<file path="src/rtl/sid_pkg.sv">
// sid_pkg
// Shared definitions for the tt_um_sid register-bus slice.
// Contents:
//   REG_*               SID register addresses carried on ui_in[2:0]
//   GATE/TRI/SAW/PULSE  waveform-control bit masks for the REG_WAV register
//   NUM_VOICES_DEFAULT  number of voices implemented by the SID core
//   sid_seq_state_e     write-sequencer state encoding
package sid_pkg;

  localparam logic [2:0] REG_FREQ_LO = 3'd0;
  localparam logic [2:0] REG_FREQ_HI = 3'd1;
  localparam logic [2:0] REG_PW      = 3'd2;
  localparam logic [2:0] REG_ATK     = 3'd4;
  localparam logic [2:0] REG_SUS     = 3'd5;
  localparam logic [2:0] REG_WAV     = 3'd6;

  localparam logic [7:0] GATE  = 8'h01;
  localparam logic [7:0] TRI   = 8'h10;
  localparam logic [7:0] SAW   = 8'h20;
  localparam logic [7:0] PULSE = 8'h40;

  localparam int NUM_VOICES_DEFAULT = 3;

  typedef enum logic [1:0] {
    ST_IDLE,
    ST_SETUP,
    ST_STROBE,
    ST_HOLD
  } sid_seq_state_e;

endpackage

</file>
<file path="src/rtl/sid_rr_arb2.sv">
// sid_rr_arb2
// Two-way round-robin grant. When both requesters are valid, the one that
// was not served last wins; a lone requester always wins.
// Ports:
//   a_valid_i     port A request
//   b_valid_i     port B request
//   last_grant_i  0 = A served last, 1 = B served last
//   grant_o       one-hot grant, bit 0 = A, bit 1 = B (all zero if no request)
module sid_rr_arb2 (
  input  logic       a_valid_i,
  input  logic       b_valid_i,
  input  logic       last_grant_i,
  output logic [1:0] grant_o
);

  // Pure combinational pick; the caller owns the last_grant history register.
  always_comb begin
    grant_o = 2'b00;
    if (a_valid_i && b_valid_i) begin
      grant_o = last_grant_i ? 2'b01 : 2'b10;
    end else if (a_valid_i) begin
      grant_o = 2'b01;
    end else if (b_valid_i) begin
      grant_o = 2'b10;
    end
  end

endmodule

</file>
<file path="src/rtl/sid_reg_arbiter.sv">
// sid_reg_arbiter
// Arbitrates register writes from a host port (A) and a note-player port (B)
// and serialises each accepted write onto the SID bus as a
// SETUP / STROBE / HOLD sequence.
// Ports:
//   clk, rst_n                    clock, synchronous active-low reset
//   ena                           advance enable, low freezes everything
//   a_valid/a_ready, a_addr/a_voice/a_data   port A request
//   b_valid/b_ready, b_addr/b_voice/b_data   port B request
//   sid_addr/sid_voice/sid_data   registered bus toward ui_in / uio_in
//   sid_we                        write strobe toward ui_in[7]
//   busy                          sequencer not idle
//   err_voice                     one-cycle pulse for a dropped bad-voice write
//   last_grant                    0 = A served last, 1 = B served last
//   wr_count                      strobes issued, wraps at 2^16
module sid_reg_arbiter
  import sid_pkg::*;
#(
  parameter int HOLD_CYCLES = 1,
  parameter int NUM_VOICES  = NUM_VOICES_DEFAULT
) (
  input  logic        clk,
  input  logic        rst_n,
  input  logic        ena,
  input  logic        a_valid,
  output logic        a_ready,
  input  logic [2:0]  a_addr,
  input  logic [1:0]  a_voice,
  input  logic [7:0]  a_data,
  input  logic        b_valid,
  output logic        b_ready,
  input  logic [2:0]  b_addr,
  input  logic [1:0]  b_voice,
  input  logic [7:0]  b_data,
  output logic [2:0]  sid_addr,
  output logic [1:0]  sid_voice,
  output logic [7:0]  sid_data,
  output logic        sid_we,
  output logic        busy,
  output logic        err_voice,
  output logic        last_grant,
  output logic [15:0] wr_count
);

  localparam logic [3:0] HOLD_INIT   = 4'(HOLD_CYCLES);
  // A 2-bit voice can never reach 4, so any NUM_VOICES >= 4 accepts all.
  localparam logic [2:0] VOICE_LIMIT = (NUM_VOICES >= 4) ? 3'd4 : 3'(NUM_VOICES);

  sid_seq_state_e state_q;
  logic [3:0]     hold_cnt_q;
  logic [2:0]     sid_addr_q;
  logic [1:0]     sid_voice_q;
  logic [7:0]     sid_data_q;
  logic           sid_we_q;
  logic           busy_q;
  logic           err_voice_q;
  logic           last_grant_q;
  logic [15:0]    wr_count_q;
  logic [15:0]    wr_count_d;

  logic [1:0]     grant;
  logic           a_fire;
  logic           b_fire;
  logic [2:0]     req_addr;
  logic [1:0]     req_voice;
  logic [7:0]     req_data;
  logic           req_legal;

  sid_rr_arb2 u_arb (
    .a_valid_i    (a_valid),
    .b_valid_i    (b_valid),
    .last_grant_i (last_grant_q),
    .grant_o      (grant)
  );

  // Ready only goes to the arbitration winner, and only while idle and
  // enabled, so at most one handshake can complete per edge.
  assign a_ready = ena && (state_q == ST_IDLE) && grant[0];
  assign b_ready = ena && (state_q == ST_IDLE) && grant[1];
  assign a_fire  = a_valid && a_ready;
  assign b_fire  = b_valid && b_ready;

  // Payload of whichever port completed its handshake this cycle.
  assign req_addr   = b_fire ? b_addr  : a_addr;
  assign req_voice  = b_fire ? b_voice : a_voice;
  assign req_data   = b_fire ? b_data  : a_data;
  assign req_legal  = {1'b0, req_voice} < VOICE_LIMIT;
  assign wr_count_d = wr_count_q + 16'd1;

  // Sequencer: every output is a register so the SID pins never glitch.
  // An illegal-voice request is still accepted (and counts for fairness)
  // but only raises err_voice; the bus and strobe are left untouched.
  // HOLD is timed by a down-counter loaded on leaving STROBE.
  always_ff @(posedge clk) begin
    if (!rst_n) begin
      state_q      <= ST_IDLE;
      hold_cnt_q   <= 4'd0;
      sid_addr_q   <= 3'd0;
      sid_voice_q  <= 2'd0;
      sid_data_q   <= 8'd0;
      sid_we_q     <= 1'b0;
      busy_q       <= 1'b0;
      err_voice_q  <= 1'b0;
      last_grant_q <= 1'b1;
      wr_count_q   <= 16'd0;
    end else if (ena) begin
      err_voice_q <= 1'b0;
      unique case (state_q)
        ST_IDLE: begin
          if (a_fire || b_fire) begin
            last_grant_q <= b_fire;
            if (req_legal) begin
              sid_addr_q  <= req_addr;
              sid_voice_q <= req_voice;
              sid_data_q  <= req_data;
              busy_q      <= 1'b1;
              state_q     <= ST_SETUP;
            end else begin
              err_voice_q <= 1'b1;
            end
          end
        end
        ST_SETUP: begin
          sid_we_q   <= 1'b1;
          wr_count_q <= wr_count_d;
          state_q    <= ST_STROBE;
        end
        ST_STROBE: begin
          sid_we_q   <= 1'b0;
          hold_cnt_q <= HOLD_INIT;
          state_q    <= ST_HOLD;
        end
        ST_HOLD: begin
          if (hold_cnt_q <= 4'd1) begin
            busy_q  <= 1'b0;
            state_q <= ST_IDLE;
          end else begin
            hold_cnt_q <= hold_cnt_q - 4'd1;
          end
        end
        default: begin
          state_q <= ST_IDLE;
        end
      endcase
    end
  end

  assign sid_addr   = sid_addr_q;
  assign sid_voice  = sid_voice_q;
  assign sid_data   = sid_data_q;
  assign sid_we     = sid_we_q;
  assign busy       = busy_q;
  assign err_voice  = err_voice_q;
  assign last_grant = last_grant_q;
  assign wr_count   = wr_count_q;

endmodule

</file>
<file path="config.mk">
export PLATFORM = ihp-sg13g2
export DESIGN_NAME = sid_reg_arbiter
export DESIGN_NICKNAME = d
export VERILOG_FILES = /design/src/rtl/sid_pkg.sv /design/src/rtl/sid_rr_arb2.sv /design/src/rtl/sid_reg_arbiter.sv
export SDC_FILE = /design/constraint.sdc
export NUM_CORES = 1
export LEC_CHECK = 0
export BUFFER_PORTS_ARGS = -buffer_cell sg13g2_buf_2
export CAP_MARGIN = 30
export CORE_ASPECT_RATIO = 1.4
export CORE_MARGIN = 20
export CORE_UTILIZATION = 48
export DETAILED_ROUTE_END_ITERATION = 8
export PLACE_DENSITY = 0.78
export REMOVE_ABC_BUFFERS = 1
export SLEW_MARGIN = 20
export SYNTH_ARGS = -nofsm -noshare
export SYNTH_HDL_FRONTEND = slang
export SYNTH_SLANG_ARGS = --single-unit
</file>
<file path="constraint.sdc">
create_clock -name clk -period 1.2 [get_ports clk]
set_input_delay 0.06 -clock clk [delete_from_list [all_inputs] [get_ports clk]]
set_output_delay 0.06 -clock clk [all_outputs]
set_load 0.005 [all_outputs]
</file>
* Word-level counts from Yosys, hierarchy flattened
Cells that the tools add are included.
Word-level totals: bits in registers 39, bits of input ports 31, output and inout port bits 35
Cells by class: add/subtract/negate cells 2, $lt $le $gt $ge 2, eq/ne operators 7, multiplexer cells 21, reduce and logical (&&, ||, !) cells 18
Operators by type and width (number):
- 16-bit by 1-bit adder with 16-bit output (second input constant) | 1
- 2-bit 2-to-1 mux | 8
- 8-bit 2-to-1 mux | 1
- 2-bit one-hot mux with 4 select lines | 1
- 4-bit one-hot mux with 2 select lines | 1
- 4-bit AND reduction | 2
- 1-bit logical AND | 6
- 1-bit 2-to-1 mux | 6
- 2-bit inequality test (second input constant) | 3
- 3-bit AND reduction | 2
- 2-bit nonzero test | 3
- 5-bit AND reduction | 1
- 2-bit equality test (second input constant) | 2
- 4-bit by 1-bit less-or-equal comparator with 1-bit output (second input constant) | 1
- 4-bit 2-to-1 mux | 1
- 1-bit one-hot mux with 2 select lines | 2
- 2-bit AND reduction | 2
- 4-bit by 1-bit subtractor with 4-bit output (second input constant) | 1
- 3-bit 2-to-1 mux | 1
- 2-bit by 1-bit equality test with 1-bit output (second input constant) | 1
- 2-bit logical NOT | 1
- 2-bit less-than comparator (second input constant) | 1
- 2-bit by 1-bit inequality test with 1-bit output (second input constant) | 1
- 1-bit logical OR | 1

* Logic depth before layout (Yosys ltp)
Gate-level depths: netlist of run 1.
depth after elaboration 10, gate-level depth with buffers 8, gate-level depth less buffers 6

* By module
Synthesis of run 1 repeated with hierarchy kept, for this count alone.
Second synthesis, totals: cells, all modules 249, area, all modules 4075.1 µm²
By module, submodules not included:
- sid_reg_arbiter | times used 1, cells an instance 245, area an instance 4042.4 µm², sequential area each 1910.6 µm²
- sid_rr_arb2 | times used 1, cells an instance 4, area an instance 32.7 µm², sequential area each 0.0 µm²

* Worst setup path before layout of run 1
Ideal clock, no wire load.
path type flip-flop to flip-flop, start point register state_q[0], end point register wr_count_q[9] (netlist: wr_count[9]), setup time 0.117 ns, arrival 1.183 ns, data required time 1.083 ns, slack -0.100 ns, stages on the path, launching flop included 7, path buffers 1, path through dfrbpq_1 buf_16 nand3b_1 nor4_2 nand4_1 xnor2_1 and2_1
On the way: word-level cells in the longest chain between the ends 2
Ends and longest elaborated chain:
- start: declaration | line sid_reg_arbiter.sv:49 | sid_seq_state_e state_q;
- start signal: assignment | line sid_reg_arbiter.sv:96 | state_q <= ST_IDLE;
- start signal: assignment | line sid_reg_arbiter.sv:117 | state_q <= ST_SETUP;
- start signal: assignment | line sid_reg_arbiter.sv:126 | state_q <= ST_STROBE;
- 2-bit by 1-bit equality test with 1-bit output | line sid_reg_arbiter.sv:108 | unique case (state_q)
- 2-bit AND reduction (no source line)
- end signal: assignment | line sid_reg_arbiter.sv:125 | wr_count_q <= wr_count_d;
- end: declaration | line sid_reg_arbiter.sv:58 | logic [15:0] wr_count_q;
Every way passes these cells. A chain may end at the register's enable or synchronous reset.

* Worst setup path in the final report of run 1
start point register state_q[0], end point register wr_count_q[10] (netlist: wr_count[10])
The elaborated chain is that of the path after synthesis.

==> results of run 1 <==
-- power by group through the flow --
| stage | clock network, uW | logic, uW | registers, uW |
|---|---|---|---|
| after CTS | 575 | 267 | 1830 |
| after floorplan | 0 | 137 | 1850 |
| after global routing | 629 | 301 | 1830 |
| after global placement | 0 | 260 | 1850 |
| final | 556 | 273 | 1830 |
| after detailed placement | 0 | 266 | 1850 |
-- through the flow --
step                      power (uW)  area (um^2)  setup slack [ns]   util
after floorplan                 1980         3930            -0.433      -
after global placement          2110         4770            0.0282  0.624
after detailed placement        2110         4770        -0.0000556  0.624
after CTS                       2670         4910           0.00392  0.643
after global routing            2760         4990           -0.0503  0.653
final                           2660         4990            0.0411  0.653
-- Yosys cell counts, types with 5 or more instances --
| cell | number |
|---|---|
| sg13g2_a21oi_1 | 8 |
| sg13g2_nand3_1 | 6 |
| sg13g2_nand4_1 | 5 |
| sg13g2_o21ai_1 | 7 |
| sg13g2_mux2_1 | 25 |
| sg13g2_and2_1 | 32 |
| sg13g2_dfrbpq_1 | 39 |
| sg13g2_xnor2_1 | 13 |
| sg13g2_nand2_1 | 17 |
| sg13g2_nor2_1 | 8 |
| sg13g2_inv_1 | 9 |
-- registers in the layout, indices dropped and copies added (netlist names) --
signal	flops
state_q	2
busy	1
hold_cnt_q	4
sid_voice	2
err_voice	1
sid_data	8
sid_addr	3
sid_we	1
wr_count	16
last_grant	1
-- repair_timing --
item | CTS | global route
setup endpoints to repair | 2 | 22
pin swaps | 1 | 7
setup buffers | 1 | 5
resized for setup | 0 | 11
-- cell families (layout without fill, tap and decap cells) --
logic type	count (synthesis)	count (layout)	synth area share
AND/OR/NAND/NOR	88	88	0.214
other	1	39	0.00191
buffers and inverters	19	120	0.0516
XOR/XNOR	16	16	0.0612
flip-flops	39	39	0.503
AO/OA/AOI/OAI	19	19	0.0487
multiplexers	25	25	0.119
-- layer usage --
metal,share of wire,vias to the layer above,GRT usage
Metal4,0.0075,0,0
Metal1,-,965,-
Metal2,0.59,688,0.162
Metal5,0,-,0
Metal3,0.40,10,0.0868
-- final timing paths --
kind	slack, ns	to	start	depth (start not counted)
worst max register to register	0.04	wr_count[10]	state_q[0]	7
worst max-delay path	0.04	wr_count[10]	state_q[0]	7
worst min register to register	0.29	sid_voice[1]	sid_voice[1]	2
worst min-delay path	0.11	sid_voice[1]	a_voice[0]	4
-- worst register-to-register path, stage delays in order (launching register included) --
cell,delay (ns)
sg13g2_dfrbpq_2,0.21
sg13g2_nand3b_1,0.15
sg13g2_nor4_2,0.19
sg13g2_buf_4,0.17
sg13g2_buf_1,0.08
sg13g2_nand2_1,0.06
sg13g2_xnor2_1,0.09
sg13g2_and2_1,0.11
-- final cells by class --
type | instances | share of cell area
clock buffer | 9 | 0.0262
inverter | 10 | 0.0131
clock inverter | 1 | 0.00109
timing repair buffer | 100 | 0.181
sequential | 39 | 0.384
multi-input combinational | 148 | 0.338
tie | 39 | 0.0567
==> impl_metrics.prom, run 1 <==
# TYPE chip_impl_metric gauge
chip_impl_info{name="yosys-top-cells-area",value="sg13g2_dfrbpq_1 50%, sg13g2_mux2_1 12%, sg13g2_and2_1 7.6%, sg13g2_xnor2_1 5.0%, sg13g2_nand2_1 3.2%"} 1
chip_impl_metric{name="port_buffers",unit=""} 65
chip_impl_metric{name="clock_latency",unit="ns"} 0.22
chip_impl_info{name="critical_path.top_delay_family",value="simple AND/OR/NAND/NOR gates"} 1
chip_impl_metric{name="setup_tns",unit="ns"} 0
chip_impl_info{name="path_class",value="flip-flop to flip-flop"} 1
chip_impl_metric{name="pwr-share-clk",unit=""} 0.209
chip_impl_metric{name="first_iter_violations",unit=""} 73
chip_impl_metric{name="portion_of_the_post_synthesis_area_used_by_sequential_elements",unit=""} 0.503
chip_impl_metric{name="core_area",unit="um^2"} 7640
chip_impl_info{name="kind_of_start_point_of_the_critical_path",value="flip-flop"} 1
chip_impl_metric{name="mapped_avg_cell_area",unit="um^2"} 18.3
chip_impl_metric{name="clkTransAtPathRegs",unit="ns"} 0.04
chip_impl_metric{name="place_hpwl",unit="um"} 5690
chip_impl_info{name="run_status",value="finished, final reports clean"} 1
chip_impl_metric{name="metal4WireLength",unit="um"} 53
chip_impl_info{name="layout.cells.most_common",value="sg13g2_buf_2"} 1
chip_impl_metric{name="combined_area_of_all_synthesized_cells",unit="um^2"} 3800
chip_impl_info{name="grt_setup_unrepaired",value="true"} 1
chip_impl_info{name="worst_setup_path_end_kind",value="flip-flop"} 1
chip_impl_metric{name="power.sequential.fraction",unit=""} 0.688
chip_impl_metric{name="number_of_remaining_drc_errors",unit=""} 0
chip_impl_metric{name="final.period_utilization",unit=""} 0.966
chip_impl_metric{name="skew",unit="ns"} 0.00345
chip_impl_metric{name="grt_use_total",unit=""} 0.0605
chip_impl_metric{name="post_synth_num_cell_types",unit=""} 33
chip_impl_metric{name="synth.top_cell.area_share",unit=""} 0.503
chip_impl_metric{name="ios",unit=""} 66
chip_impl_metric{name="grt_remaining_overflow",unit=""} 0
chip_impl_metric{name="maxSlewHeadroom",unit=""} 0.899
chip_impl_metric{name="metal2_layer_wirelength_in_the_final_routing",unit="um"} 4190
chip_impl_metric{name="finalCriticalPeriod",unit="ns"} 1.16
chip_impl_metric{name="taps",unit=""} 0
chip_impl_metric{name="yosys_warnings",unit=""} 1
chip_impl_info{name="cts_tree",value="built"} 1
chip_impl_metric{name="hold_viol_final",unit=""} 0
chip_impl_metric{name="setup_violations",unit=""} 0
chip_impl_metric{name="max-cap-violations",unit=""} 0
chip_impl_metric{name="postSynthRegisterBits",unit=""} 39
chip_impl_metric{name="hold_buffers",unit=""} 0
chip_impl_metric{name="clock_path_buffers",unit=""} 2
chip_impl_metric{name="initial_core_utilization",unit=""} 0.497
chip_impl_metric{name="post_drt_wl_per_cell",unit="um"} 20.4
chip_impl_metric{name="internal-power",unit="uW"} 2240
chip_impl_metric{name="seq_area",unit="um^2"} 1920
chip_impl_metric{name="share_comb_of_total_power",unit=""} 0.103
chip_impl_metric{name="worstPathRequired",unit="ns"} 1.31
chip_impl_info{name="crit_slowest_cell",value="sg13g2_dfrbpq_2"} 1
chip_impl_metric{name="timing.critical_path.slowest_cell_delay",unit="ns"} 0.21
chip_impl_metric{name="chipHeight",unit="um"} 145
chip_impl_metric{name="drv_fanout",unit=""} 0
chip_impl_metric{name="power_switching",unit="uW"} 416
chip_impl_metric{name="vdd_drop_max",unit="mV"} 2.90
chip_impl_metric{name="n_antenna_cell",unit=""} 0
chip_impl_metric{name="layout_cell_share_with_drive_strength_beyond_1",unit=""} 0.254
chip_impl_metric{name="via_count",unit=""} 1663
chip_impl_info{name="cts_root_buffer",value="sg13g2_buf_4"} 1
chip_impl_metric{name="layout.nets",unit=""} 378
chip_impl_metric{name="cts_buffers",unit=""} 9
chip_impl_metric{name="antenna_violations_before_repair",unit=""} 0
chip_impl_metric{name="routed_via_density",unit=""} 4.81
chip_impl_metric{name="power.static_leakage",unit="uW"} 0.196
chip_impl_metric{name="achievable-frequency",unit="MHz"} 863
chip_impl_metric{name="hold_slack",unit="ns"} 0.105
chip_impl_metric{name="area_growth_syn_to_layout",unit="%"} 31.4
chip_impl_metric{name="report.final.slew_viol_count",unit=""} 0
chip_impl_metric{name="wire_length_of_the_first_global_routing_pass",unit="um"} 10900
chip_impl_info{name="mostFrequentLayoutCells",value="67 x sg13g2_buf_2, 39 x sg13g2_tiehi, 36 x sg13g2_dfrbpq_1"} 1
chip_impl_info{name="ys_dominant_reg_cell",value="sg13g2_dfrbpq_1"} 1
chip_impl_metric{name="floorplan.die.width",unit="um"} 115
chip_impl_metric{name="grt_max_degree",unit=""} 9
chip_impl_metric{name="die_area",unit="um^2"} 16700
chip_impl_metric{name="detail-route-antenna-nets",unit=""} 0
chip_impl_info{name="synth.largest_area_cell",value="sg13g2_dfrbpq_1"} 1
chip_impl_metric{name="data_arrival_time_at_the_worst_slack_endpoint",unit="ns"} 1.27
chip_impl_metric{name="layout.filler_cells",unit=""} 377
chip_impl_metric{name="worst_slew_pin_slew",unit="ns"} 0.254
chip_impl_metric{name="cts_max_level",unit=""} 3
chip_impl_metric{name="grt_pass1_vias",unit=""} 1748
chip_impl_metric{name="routed-wl-metal3",unit="um"} 2810
chip_impl_metric{name="dp.cells",unit=""} 330
chip_impl_metric{name="layout.cells.non_filler",unit=""} 346
chip_impl_metric{name="detailedRoute.firstPassIterationCount",unit=""} 4
chip_impl_metric{name="worstPathBufferInverterCount",unit=""} 2
chip_impl_metric{name="crit_path_max_fanout",unit=""} 8
chip_impl_metric{name="p_sw_frac",unit=""} 0.156
chip_impl_metric{name="multi_input_comb_area",unit="um^2"} 1690
chip_impl_metric{name="drt_wirelength",unit="um"} 7060
chip_impl_metric{name="syn-instance-count",unit=""} 207
chip_impl_info{name="crit_chain",value="nand3b_1 > nor4_2 > buf_4 > buf_1 > nand2_1 > xnor2_1 > and2_1"} 1
chip_impl_info{name="worst_hold_path_type",value="input port to flip-flop"} 1
chip_impl_metric{name="powerDensity",unit="nW/um^2"} 532
chip_impl_metric{name="finalWeightedCongestion",unit=""} 0.529
chip_impl_metric{name="cts_sinks",unit=""} 39
chip_impl_metric{name="placement_rows",unit=""} 27
No activity file was read; power rests on OpenSTA's default activity.
==> run 2: changes to the inputs <==
--- a/config.mk
+++ b/config.mk
@@ -13,6 +13,7 @@
 export DETAILED_ROUTE_END_ITERATION = 8
 export PLACE_DENSITY = 0.78
 export REMOVE_ABC_BUFFERS = 1
+export SETUP_SLACK_MARGIN = 0.3
 export SLEW_MARGIN = 20
 export SYNTH_ARGS = -nofsm -noshare
 export SYNTH_HDL_FRONTEND = slang
==> run 2 against run 1 <==
Compared with the run above: cell area up 5.3%; worst setup slack better by 0.0077 ns; clock-buffer cell count unchanged; fmax up 0.67%; non-clock buffer count up 13; routed wire length up 6.5%; critical path type unchanged.
==> impl_metrics.prom, run 2 (same netlist as run 1, synthesis figures left out) <==
# TYPE chip_impl_metric gauge
chip_impl_metric{name="layout.cells.non_filler",unit=""} 359
chip_impl_metric{name="finalWeightedCongestion",unit=""} 0.529
chip_impl_metric{name="drv_fanout",unit=""} 0
chip_impl_metric{name="initial_core_utilization",unit=""} 0.497
chip_impl_info{name="crit_chain",value="inv_4 > nand4_1 > a221oi_1 > buf_2 > buf_8 > mux2_1 > and2_1"} 1
chip_impl_metric{name="achievable-frequency",unit="MHz"} 869
chip_impl_metric{name="finish.utilization",unit=""} 0.688
chip_impl_metric{name="first_iter_violations",unit=""} 90
chip_impl_metric{name="routed-wl-metal3",unit="um"} 2850
chip_impl_metric{name="wire_length_of_the_first_global_routing_pass",unit="um"} 11600
chip_impl_info{name="worst_hold_start",value="a_voice[0]"} 1
chip_impl_metric{name="finalCriticalPeriod",unit="ns"} 1.15
chip_impl_metric{name="timing.critical_path.slowest_cell_delay",unit="ns"} 0.20
chip_impl_info{name="r2r_end",value="sid_data[3]"} 1
chip_impl_info{name="grt_setup_unrepaired",value="true"} 1
chip_impl_metric{name="hold_buffers",unit=""} 0
chip_impl_metric{name="layout_cell_share_with_drive_strength_beyond_1",unit=""} 0.304
chip_impl_metric{name="ios",unit=""} 66
chip_impl_metric{name="power.static_leakage",unit="uW"} 0.184
chip_impl_metric{name="layout.nets",unit=""} 391
chip_impl_metric{name="metal2_layer_wirelength_in_the_final_routing",unit="um"} 4580
chip_impl_info{name="run_status",value="finished, final reports clean"} 1
chip_impl_metric{name="taps",unit=""} 0
chip_impl_metric{name="cts_buffers",unit=""} 9
chip_impl_info{name="rr_startpoint",value="state_q[0]"} 1
chip_impl_metric{name="routed_via_density",unit=""} 4.91
chip_impl_metric{name="port_buffers",unit=""} 65
chip_impl_metric{name="worst_slew_pin_slew",unit="ns"} 0.169
chip_impl_metric{name="cts_max_level",unit=""} 3
chip_impl_metric{name="clock_path_buffers",unit=""} 2
chip_impl_metric{name="detailedRoute.firstPassIterationCount",unit=""} 4
chip_impl_metric{name="clock_latency",unit="ns"} 0.23
chip_impl_metric{name="vdd_drop_max",unit="mV"} 3.15
chip_impl_info{name="worst_setup_path_end_kind",value="flip-flop"} 1
chip_impl_metric{name="powerDensity",unit="nW/um^2"} 512
chip_impl_info{name="path_class",value="flip-flop to flip-flop"} 1
chip_impl_metric{name="layout.filler_cells",unit=""} 367
chip_impl_metric{name="skew",unit="ns"} 0.00259
chip_impl_info{name="worst_hold_path_type",value="input port to flip-flop"} 1
chip_impl_metric{name="metal4WireLength",unit="um"} 88
chip_impl_metric{name="grt_use_total",unit=""} 0.0645
chip_impl_metric{name="core_area",unit="um^2"} 7640
chip_impl_metric{name="number_of_remaining_drc_errors",unit=""} 0
chip_impl_metric{name="clkTransAtPathRegs",unit="ns"} 0.04
chip_impl_metric{name="final.period_utilization",unit=""} 0.959
chip_impl_info{name="mostFrequentLayoutCells",value="69 x sg13g2_buf_2, 39 x sg13g2_tiehi, 37 x sg13g2_dfrbpq_1"} 1
chip_impl_metric{name="place_hpwl",unit="um"} 5690
chip_impl_metric{name="chipHeight",unit="um"} 145
chip_impl_metric{name="crit_path_max_fanout",unit=""} 8
chip_impl_info{name="cts_root_buffer",value="sg13g2_buf_4"} 1
chip_impl_info{name="hold_end",value="sid_voice[1]"} 1
chip_impl_metric{name="max-cap-violations",unit=""} 0
chip_impl_metric{name="worstPathBufferInverterCount",unit=""} 3
chip_impl_metric{name="data_arrival_time_at_the_worst_slack_endpoint",unit="ns"} 1.27
chip_impl_metric{name="maxSlewHeadroom",unit=""} 0.933
chip_impl_metric{name="n_antenna_cell",unit=""} 0
chip_impl_metric{name="placement_rows",unit=""} 27
chip_impl_metric{name="max_reg_flops",unit=""} 16
chip_impl_metric{name="area_growth_syn_to_layout",unit="%"} 38.5
chip_impl_metric{name="dpl-instance-area",unit="um^2"} 4770
chip_impl_metric{name="hold_path_depth",unit=""} 4
chip_impl_metric{name="drt_wirelength",unit="um"} 7520
chip_impl_info{name="layout.cells.most_common",value="sg13g2_buf_2"} 1
chip_impl_info{name="cts_tree",value="built"} 1
chip_impl_metric{name="hold_viol_final",unit=""} 0
chip_impl_metric{name="dp.cells",unit=""} 330
chip_impl_info{name="crit_slowest_cell",value="sg13g2_dfrbpq_2"} 1
chip_impl_metric{name="ff2ff_path_depth",unit=""} 7
chip_impl_metric{name="via_count",unit=""} 1761
chip_impl_metric{name="setup_violations",unit=""} 0
chip_impl_metric{name="antenna_violations_before_repair",unit=""} 0
chip_impl_metric{name="cts_sinks",unit=""} 39
chip_impl_metric{name="grt_remaining_overflow",unit=""} 0
chip_impl_metric{name="detail-route-antenna-nets",unit=""} 0
chip_impl_info{name="kind_of_start_point_of_the_critical_path",value="flip-flop"} 1
chip_impl_info{name="critical_path.top_delay_family",value="buffers and inverters"} 1
chip_impl_metric{name="grt_max_degree",unit=""} 9
chip_impl_metric{name="report.final.slew_viol_count",unit=""} 0
chip_impl_metric{name="post_drt_wl_per_cell",unit="um"} 21.0
chip_impl_metric{name="worstPathRequired",unit="ns"} 1.32
chip_impl_metric{name="grt_pass1_vias",unit=""} 1827
chip_impl_metric{name="final_design_area_no_fill",unit="um^2"} 5260
chip_impl_metric{name="floorplan.die.width",unit="um"} 115
chip_impl_metric{name="die_area",unit="um^2"} 16700
chip_impl_info{name="highest-signal-layer",value="Metal5"} 1
chip_impl_metric{name="timing.reg2reg.setup_slack",unit="ns"} 0.05
-- run 2: cell types whose count changed in the layout (fill, tap and decap cells not counted), moves of 2 or more --
cell	before	now
sg13g2_buf_1	29	35
sg13g2_nand2_1	16	11
sg13g2_nand2_2	1	6
sg13g2_buf_8	3	7
sg13g2_a21oi_1	8	5
sg13g2_a21oi_2	0	3
sg13g2_nor2_1	8	5
sg13g2_nor2_2	0	3
sg13g2_buf_2	67	69
-- run 2: routing by layer --
metal | track usage | up-vias
Metal1 | - | 990
Metal2 | 0.177 | 741
Metal3 | 0.0888 | 28
Metal4 | 0 | 2
Metal5 | 0 | -
-- run 2: tightest hold or removal path: stages --
cell	delay [ns]
sg13g2_buf_2	0.07
sg13g2_nand2_1	0.05
sg13g2_nand4_1	0.06
sg13g2_a21oi_1	0.06
-- run 2: final cells by class --
| cell class | count | area (um^2) | area share |
|---|---|---|---|
| clock buffers | 9 | 131 | 0.0248 |
| clock inverters | 1 | 5.44 | 0.00104 |
| inverters | 10 | 65.3 | 0.0124 |
| multi-input cells | 148 | 1750 | 0.334 |
| flip-flops and latches | 39 | 1910 | 0.364 |
| tie cells | 39 | 283 | 0.0538 |
| repair buffers | 113 | 1100 | 0.210 |
-- run 2: how the worst max path moves through the flow --
| stage | start | endpoint | slack [ns] | cells after the start |
|---|---|---|---|---|
| 2_1_floorplan | state_q[0] | sid_addr[0] | -0.43 | 5 |
| 3_3_place_gp | state_q[1] | wr_count[15] | 0.03 | 6 |
| 3_5_place_dp | state_q[1] | wr_count[15] | -0.00006 | 6 |
| 4_1_cts | state_q[0] | sid_data[7] | 0.06 | 7 |
| 5_1_grt | state_q[0] | sid_data[6] | -0.06 | 7 |
| 6_report | state_q[0] | sid_data[3] | 0.05 | 7 |
-- run 2: through the flow --
| stage | hold slack [ns] | TNS (ns) | setup WS, ns | power, uW |
|---|---|---|---|---|
| global placement | 0.280 | 0 | 0.0282 | 2110 |
| global route | 0.103 | -0.458 | -0.0600 | 2790 |
| detailed placement | 0.280 | -0.0000556 | -0.0000556 | 2110 |
| finish | 0.103 | 0 | 0.0488 | 2690 |
| CTS | 0.0925 | 0 | 0.0585 | 2700 |
| floorplan | 0.124 | -5.75 | -0.433 | 1980 |
-- run 2: power breakdown --
part | internal (uW) | total [uW] | switching [uW]
Clock | 277 | 554 | 277
Sequential | 1810 | 1830 | 17.6
Combinational | 175 | 308 | 133
Total | 2260 | 2690 | 427
-- run 2: repair_timing --
action,4_1_cts,5_1_grt
endpoints found under the setup margin,32,39
setup buffers,16,3
pin swaps,14,5
gates resized for setup,24,14
==> run 3: changes to the inputs <==
--- a/config.mk
+++ b/config.mk
@@ -5,6 +5,7 @@
 export SDC_FILE = /design/constraint.sdc
 export NUM_CORES = 1
 export LEC_CHECK = 0
+export ABC_CLOCK_PERIOD_IN_PS = 1200
 export BUFFER_PORTS_ARGS = -buffer_cell sg13g2_buf_2
 export CAP_MARGIN = 30
 export CORE_ASPECT_RATIO = 1.4
==> constraint.sdc (replaced) <==
create_clock -name clk -period 1.2 [get_ports clk]
set_input_delay 0.06 -clock clk [delete_from_list [all_inputs] [get_ports clk]]
set_output_delay 0.06 -clock clk [all_outputs]
set_load 0.05 [all_outputs]
==> run 3 against run 2 <==
Compared with the run above: combinational power rose by 28%; global-route usage about the same; worst setup slack worse by 0.022 ns; final cell count grew 0.56%; core utilization up 1.3 points; sequential cell count stayed put; clock skew rose by 0.00053 ns; hold slack gained 0.0035 ns; first-iteration DRC count rose by 11%; cell area rose by 1.8%; fmax down 1.9%; critical path type unchanged; largest cell class unchanged.
==> impl_metrics.prom, run 3 (same netlist as run 1, synthesis figures left out) <==
# TYPE chip_impl_metric gauge
chip_impl_info{name="run_status",value="finished, final reports clean"} 1
chip_impl_metric{name="achievable-frequency",unit="MHz"} 853
chip_impl_metric{name="finalCriticalPeriod",unit="ns"} 1.17
chip_impl_metric{name="max_reg_flops",unit=""} 16
chip_impl_metric{name="clock_path_buffers",unit=""} 2
chip_impl_metric{name="taps",unit=""} 0
chip_impl_metric{name="core_area",unit="um^2"} 7640
chip_impl_info{name="mostFrequentLayoutCells",value="72 x sg13g2_buf_2, 39 x sg13g2_tiehi, 37 x sg13g2_dfrbpq_1"} 1
chip_impl_metric{name="layout.nets",unit=""} 393
chip_impl_info{name="grt_setup_unrepaired",value="true"} 1
chip_impl_metric{name="finalWeightedCongestion",unit=""} 0.529
chip_impl_info{name="layout.cells.most_common",value="sg13g2_buf_2"} 1
chip_impl_metric{name="worstPathRequired",unit="ns"} 1.31
chip_impl_metric{name="detailedRoute.firstPassIterationCount",unit=""} 4
chip_impl_metric{name="grt_pass1_vias",unit=""} 1823
chip_impl_metric{name="fin_total_pwr",unit="uW"} 2770
chip_impl_info{name="worst_setup_path_end_kind",value="flip-flop"} 1
chip_impl_metric{name="place_hpwl",unit="um"} 5690
chip_impl_metric{name="report.final.slew_viol_count",unit=""} 0
chip_impl_metric{name="cts_max_level",unit=""} 3
chip_impl_info{name="cts_root_buffer",value="sg13g2_buf_4"} 1
chip_impl_metric{name="setup_violations",unit=""} 0
chip_impl_metric{name="data_arrival_time_at_the_worst_slack_endpoint",unit="ns"} 1.28
chip_impl_metric{name="wire_length_of_the_first_global_routing_pass",unit="um"} 11600
chip_impl_metric{name="maxSlewHeadroom",unit=""} 0.919
chip_impl_metric{name="final.period_utilization",unit=""} 0.977
chip_impl_metric{name="port_buffers",unit=""} 65
chip_impl_metric{name="post-route-worst-setup-slack",unit="ns"} 0.0270
chip_impl_metric{name="chipHeight",unit="um"} 145
chip_impl_info{name="r2r_end",value="sid_data[1]"} 1
chip_impl_info{name="hold_end",value="sid_voice[1]"} 1
chip_impl_metric{name="vdd_drop_max",unit="mV"} 4.31
chip_impl_metric{name="via_count",unit=""} 1797
chip_impl_metric{name="worst_slew_pin_slew",unit="ns"} 0.202
chip_impl_info{name="cts_tree",value="built"} 1
chip_impl_metric{name="detail-route-antenna-nets",unit=""} 0
chip_impl_metric{name="number_of_remaining_drc_errors",unit=""} 0
chip_impl_metric{name="clkTransAtPathRegs",unit="ns"} 0.04
chip_impl_metric{name="pre_cts_slack",unit="ns"} -0.0000556
chip_impl_metric{name="routed_via_density",unit=""} 4.98
chip_impl_metric{name="cts_buffers",unit=""} 9
chip_impl_metric{name="final_design_area_no_fill",unit="um^2"} 5350
chip_impl_metric{name="post_drt_wl_per_cell",unit="um"} 21.3
chip_impl_metric{name="skew",unit="ns"} 0.00312
chip_impl_metric{name="initial_core_utilization",unit=""} 0.497
chip_impl_metric{name="area_growth_syn_to_layout",unit="%"} 41.0
chip_impl_metric{name="drt_wirelength",unit="um"} 7690
chip_impl_metric{name="first_iter_violations",unit=""} 100
chip_impl_metric{name="finish.utilization",unit=""} 0.701
chip_impl_metric{name="drv_fanout",unit=""} 0
chip_impl_metric{name="clock_latency",unit="ns"} 0.22
chip_impl_metric{name="hold_slack",unit="ns"} 0.106
chip_impl_metric{name="max-cap-violations",unit=""} 0
chip_impl_metric{name="placement_rows",unit=""} 27
chip_impl_metric{name="die_area",unit="um^2"} 16700
chip_impl_info{name="worst_hold_start",value="a_voice[0]"} 1
chip_impl_metric{name="hold_viol_final",unit=""} 0
chip_impl_info{name="worst_hold_path_type",value="input port to flip-flop"} 1
chip_impl_metric{name="layout.filler_cells",unit=""} 352
chip_impl_metric{name="cts_sinks",unit=""} 39
chip_impl_metric{name="grt_remaining_overflow",unit=""} 0
chip_impl_metric{name="crit_path_max_fanout",unit=""} 7
chip_impl_info{name="path_class",value="flip-flop to flip-flop"} 1
chip_impl_metric{name="ios",unit=""} 66
chip_impl_metric{name="hold_path_depth",unit=""} 4
chip_impl_metric{name="grt_max_degree",unit=""} 9
chip_impl_metric{name="antenna_violations_before_repair",unit=""} 0
chip_impl_metric{name="power.static_leakage",unit="uW"} 0.182
chip_impl_metric{name="floorplan.die.width",unit="um"} 115
chip_impl_metric{name="grt_use_total",unit=""} 0.0646
chip_impl_info{name="rr_startpoint",value="state_q[0]"} 1
chip_impl_info{name="kind_of_start_point_of_the_critical_path",value="flip-flop"} 1
chip_impl_metric{name="n_antenna_cell",unit=""} 0
chip_impl_metric{name="timing.reg2reg.setup_slack",unit="ns"} 0.03
chip_impl_metric{name="dpl-instance-area",unit="um^2"} 4770
chip_impl_metric{name="powerDensity",unit="nW/um^2"} 518
chip_impl_metric{name="ff2ff_path_depth",unit=""} 9
chip_impl_metric{name="layout_cell_share_with_drive_strength_beyond_1",unit=""} 0.321
run 3: changes by cell type in the layout (fill, tap and decap cells not counted), sizes merged:
| cell | before | now |
|---|---|---|
| buf | 122 | 124 |
run 3: layout make-up:
type / count / area (um^2) / area share
Clock buffer: 9 / 131 / 0.0244
Clock inverter: 1 / 5.44 / 0.00102
Inverter: 10 / 72.6 / 0.0136
Multi-Input combinational cell: 148 / 1770 / 0.330
Sequential cell: 39 / 1910 / 0.358
Tie cell: 39 / 283 / 0.0529
Timing Repair Buffer: 115 / 1180 / 0.220
run 3: per-layer routing:
layer | track usage | wire length [um] | up-vias
Metal3 | 0.0879 | 2930 | 40
Metal5 | 0 | 0 | -
Metal4 | 0 | 301 | 0
Metal2 | 0.179 | 4460 | 761
Metal1 | - | - | 996
run 3: where the power goes:
part	internal (uW)	total, uW	switching (uW)
clock network	277	549	272
registers	1810	1830	18.0
logic	190	395	206
total	2280	2770	496
run 3: worst max-delay path: stages, from the launching register on:
cell and delay, ns:
sg13g2_dfrbpq_2 0.21, sg13g2_inv_4 0.03, sg13g2_nand4_1 0.14, sg13g2_buf_1 0.11
sg13g2_buf_8 0.08, sg13g2_inv_8 0.04, sg13g2_buf_1 0.09, sg13g2_mux2_1 0.17
sg13g2_mux2_1 0.12, sg13g2_and2_1 0.07
run 3: worst max path at each step:
stage | from | endpoint | slack [ns] | cells past startpoint
global route | state_q[0] | sid_data[2] | -0.03 | 9
finish | state_q[0] | sid_data[1] | 0.03 | 9
floorplan | last_grant | sid_addr[0] | -0.51 | 5
global placement | state_q[1] | wr_count[15] | 0.03 | 6
detailed placement | state_q[1] | wr_count[15] | -0.00006 | 6
CTS | state_q[0] | sid_data[7] | 0.06 | 7
run 3: timing repair:
item | in CTS | in global routing
gates resized for setup | 29 | 22
pin swaps | 15 | 11
hold buffers | 0 | 0
endpoints found under the setup margin | 32 | 39
setup buffers | 14 | 7
gates cloned | 0 | 0
run 3: stage by stage:
stage | instances | setup TNS, ns
3_5_place_dp | 330 | -0.0000556
6_report | 361 | 0
5_1_grt | 361 | -0.126
4_1_cts | 354 | 0
3_3_place_gp | 330 | 0
2_1_floorplan | 236 | -7.12
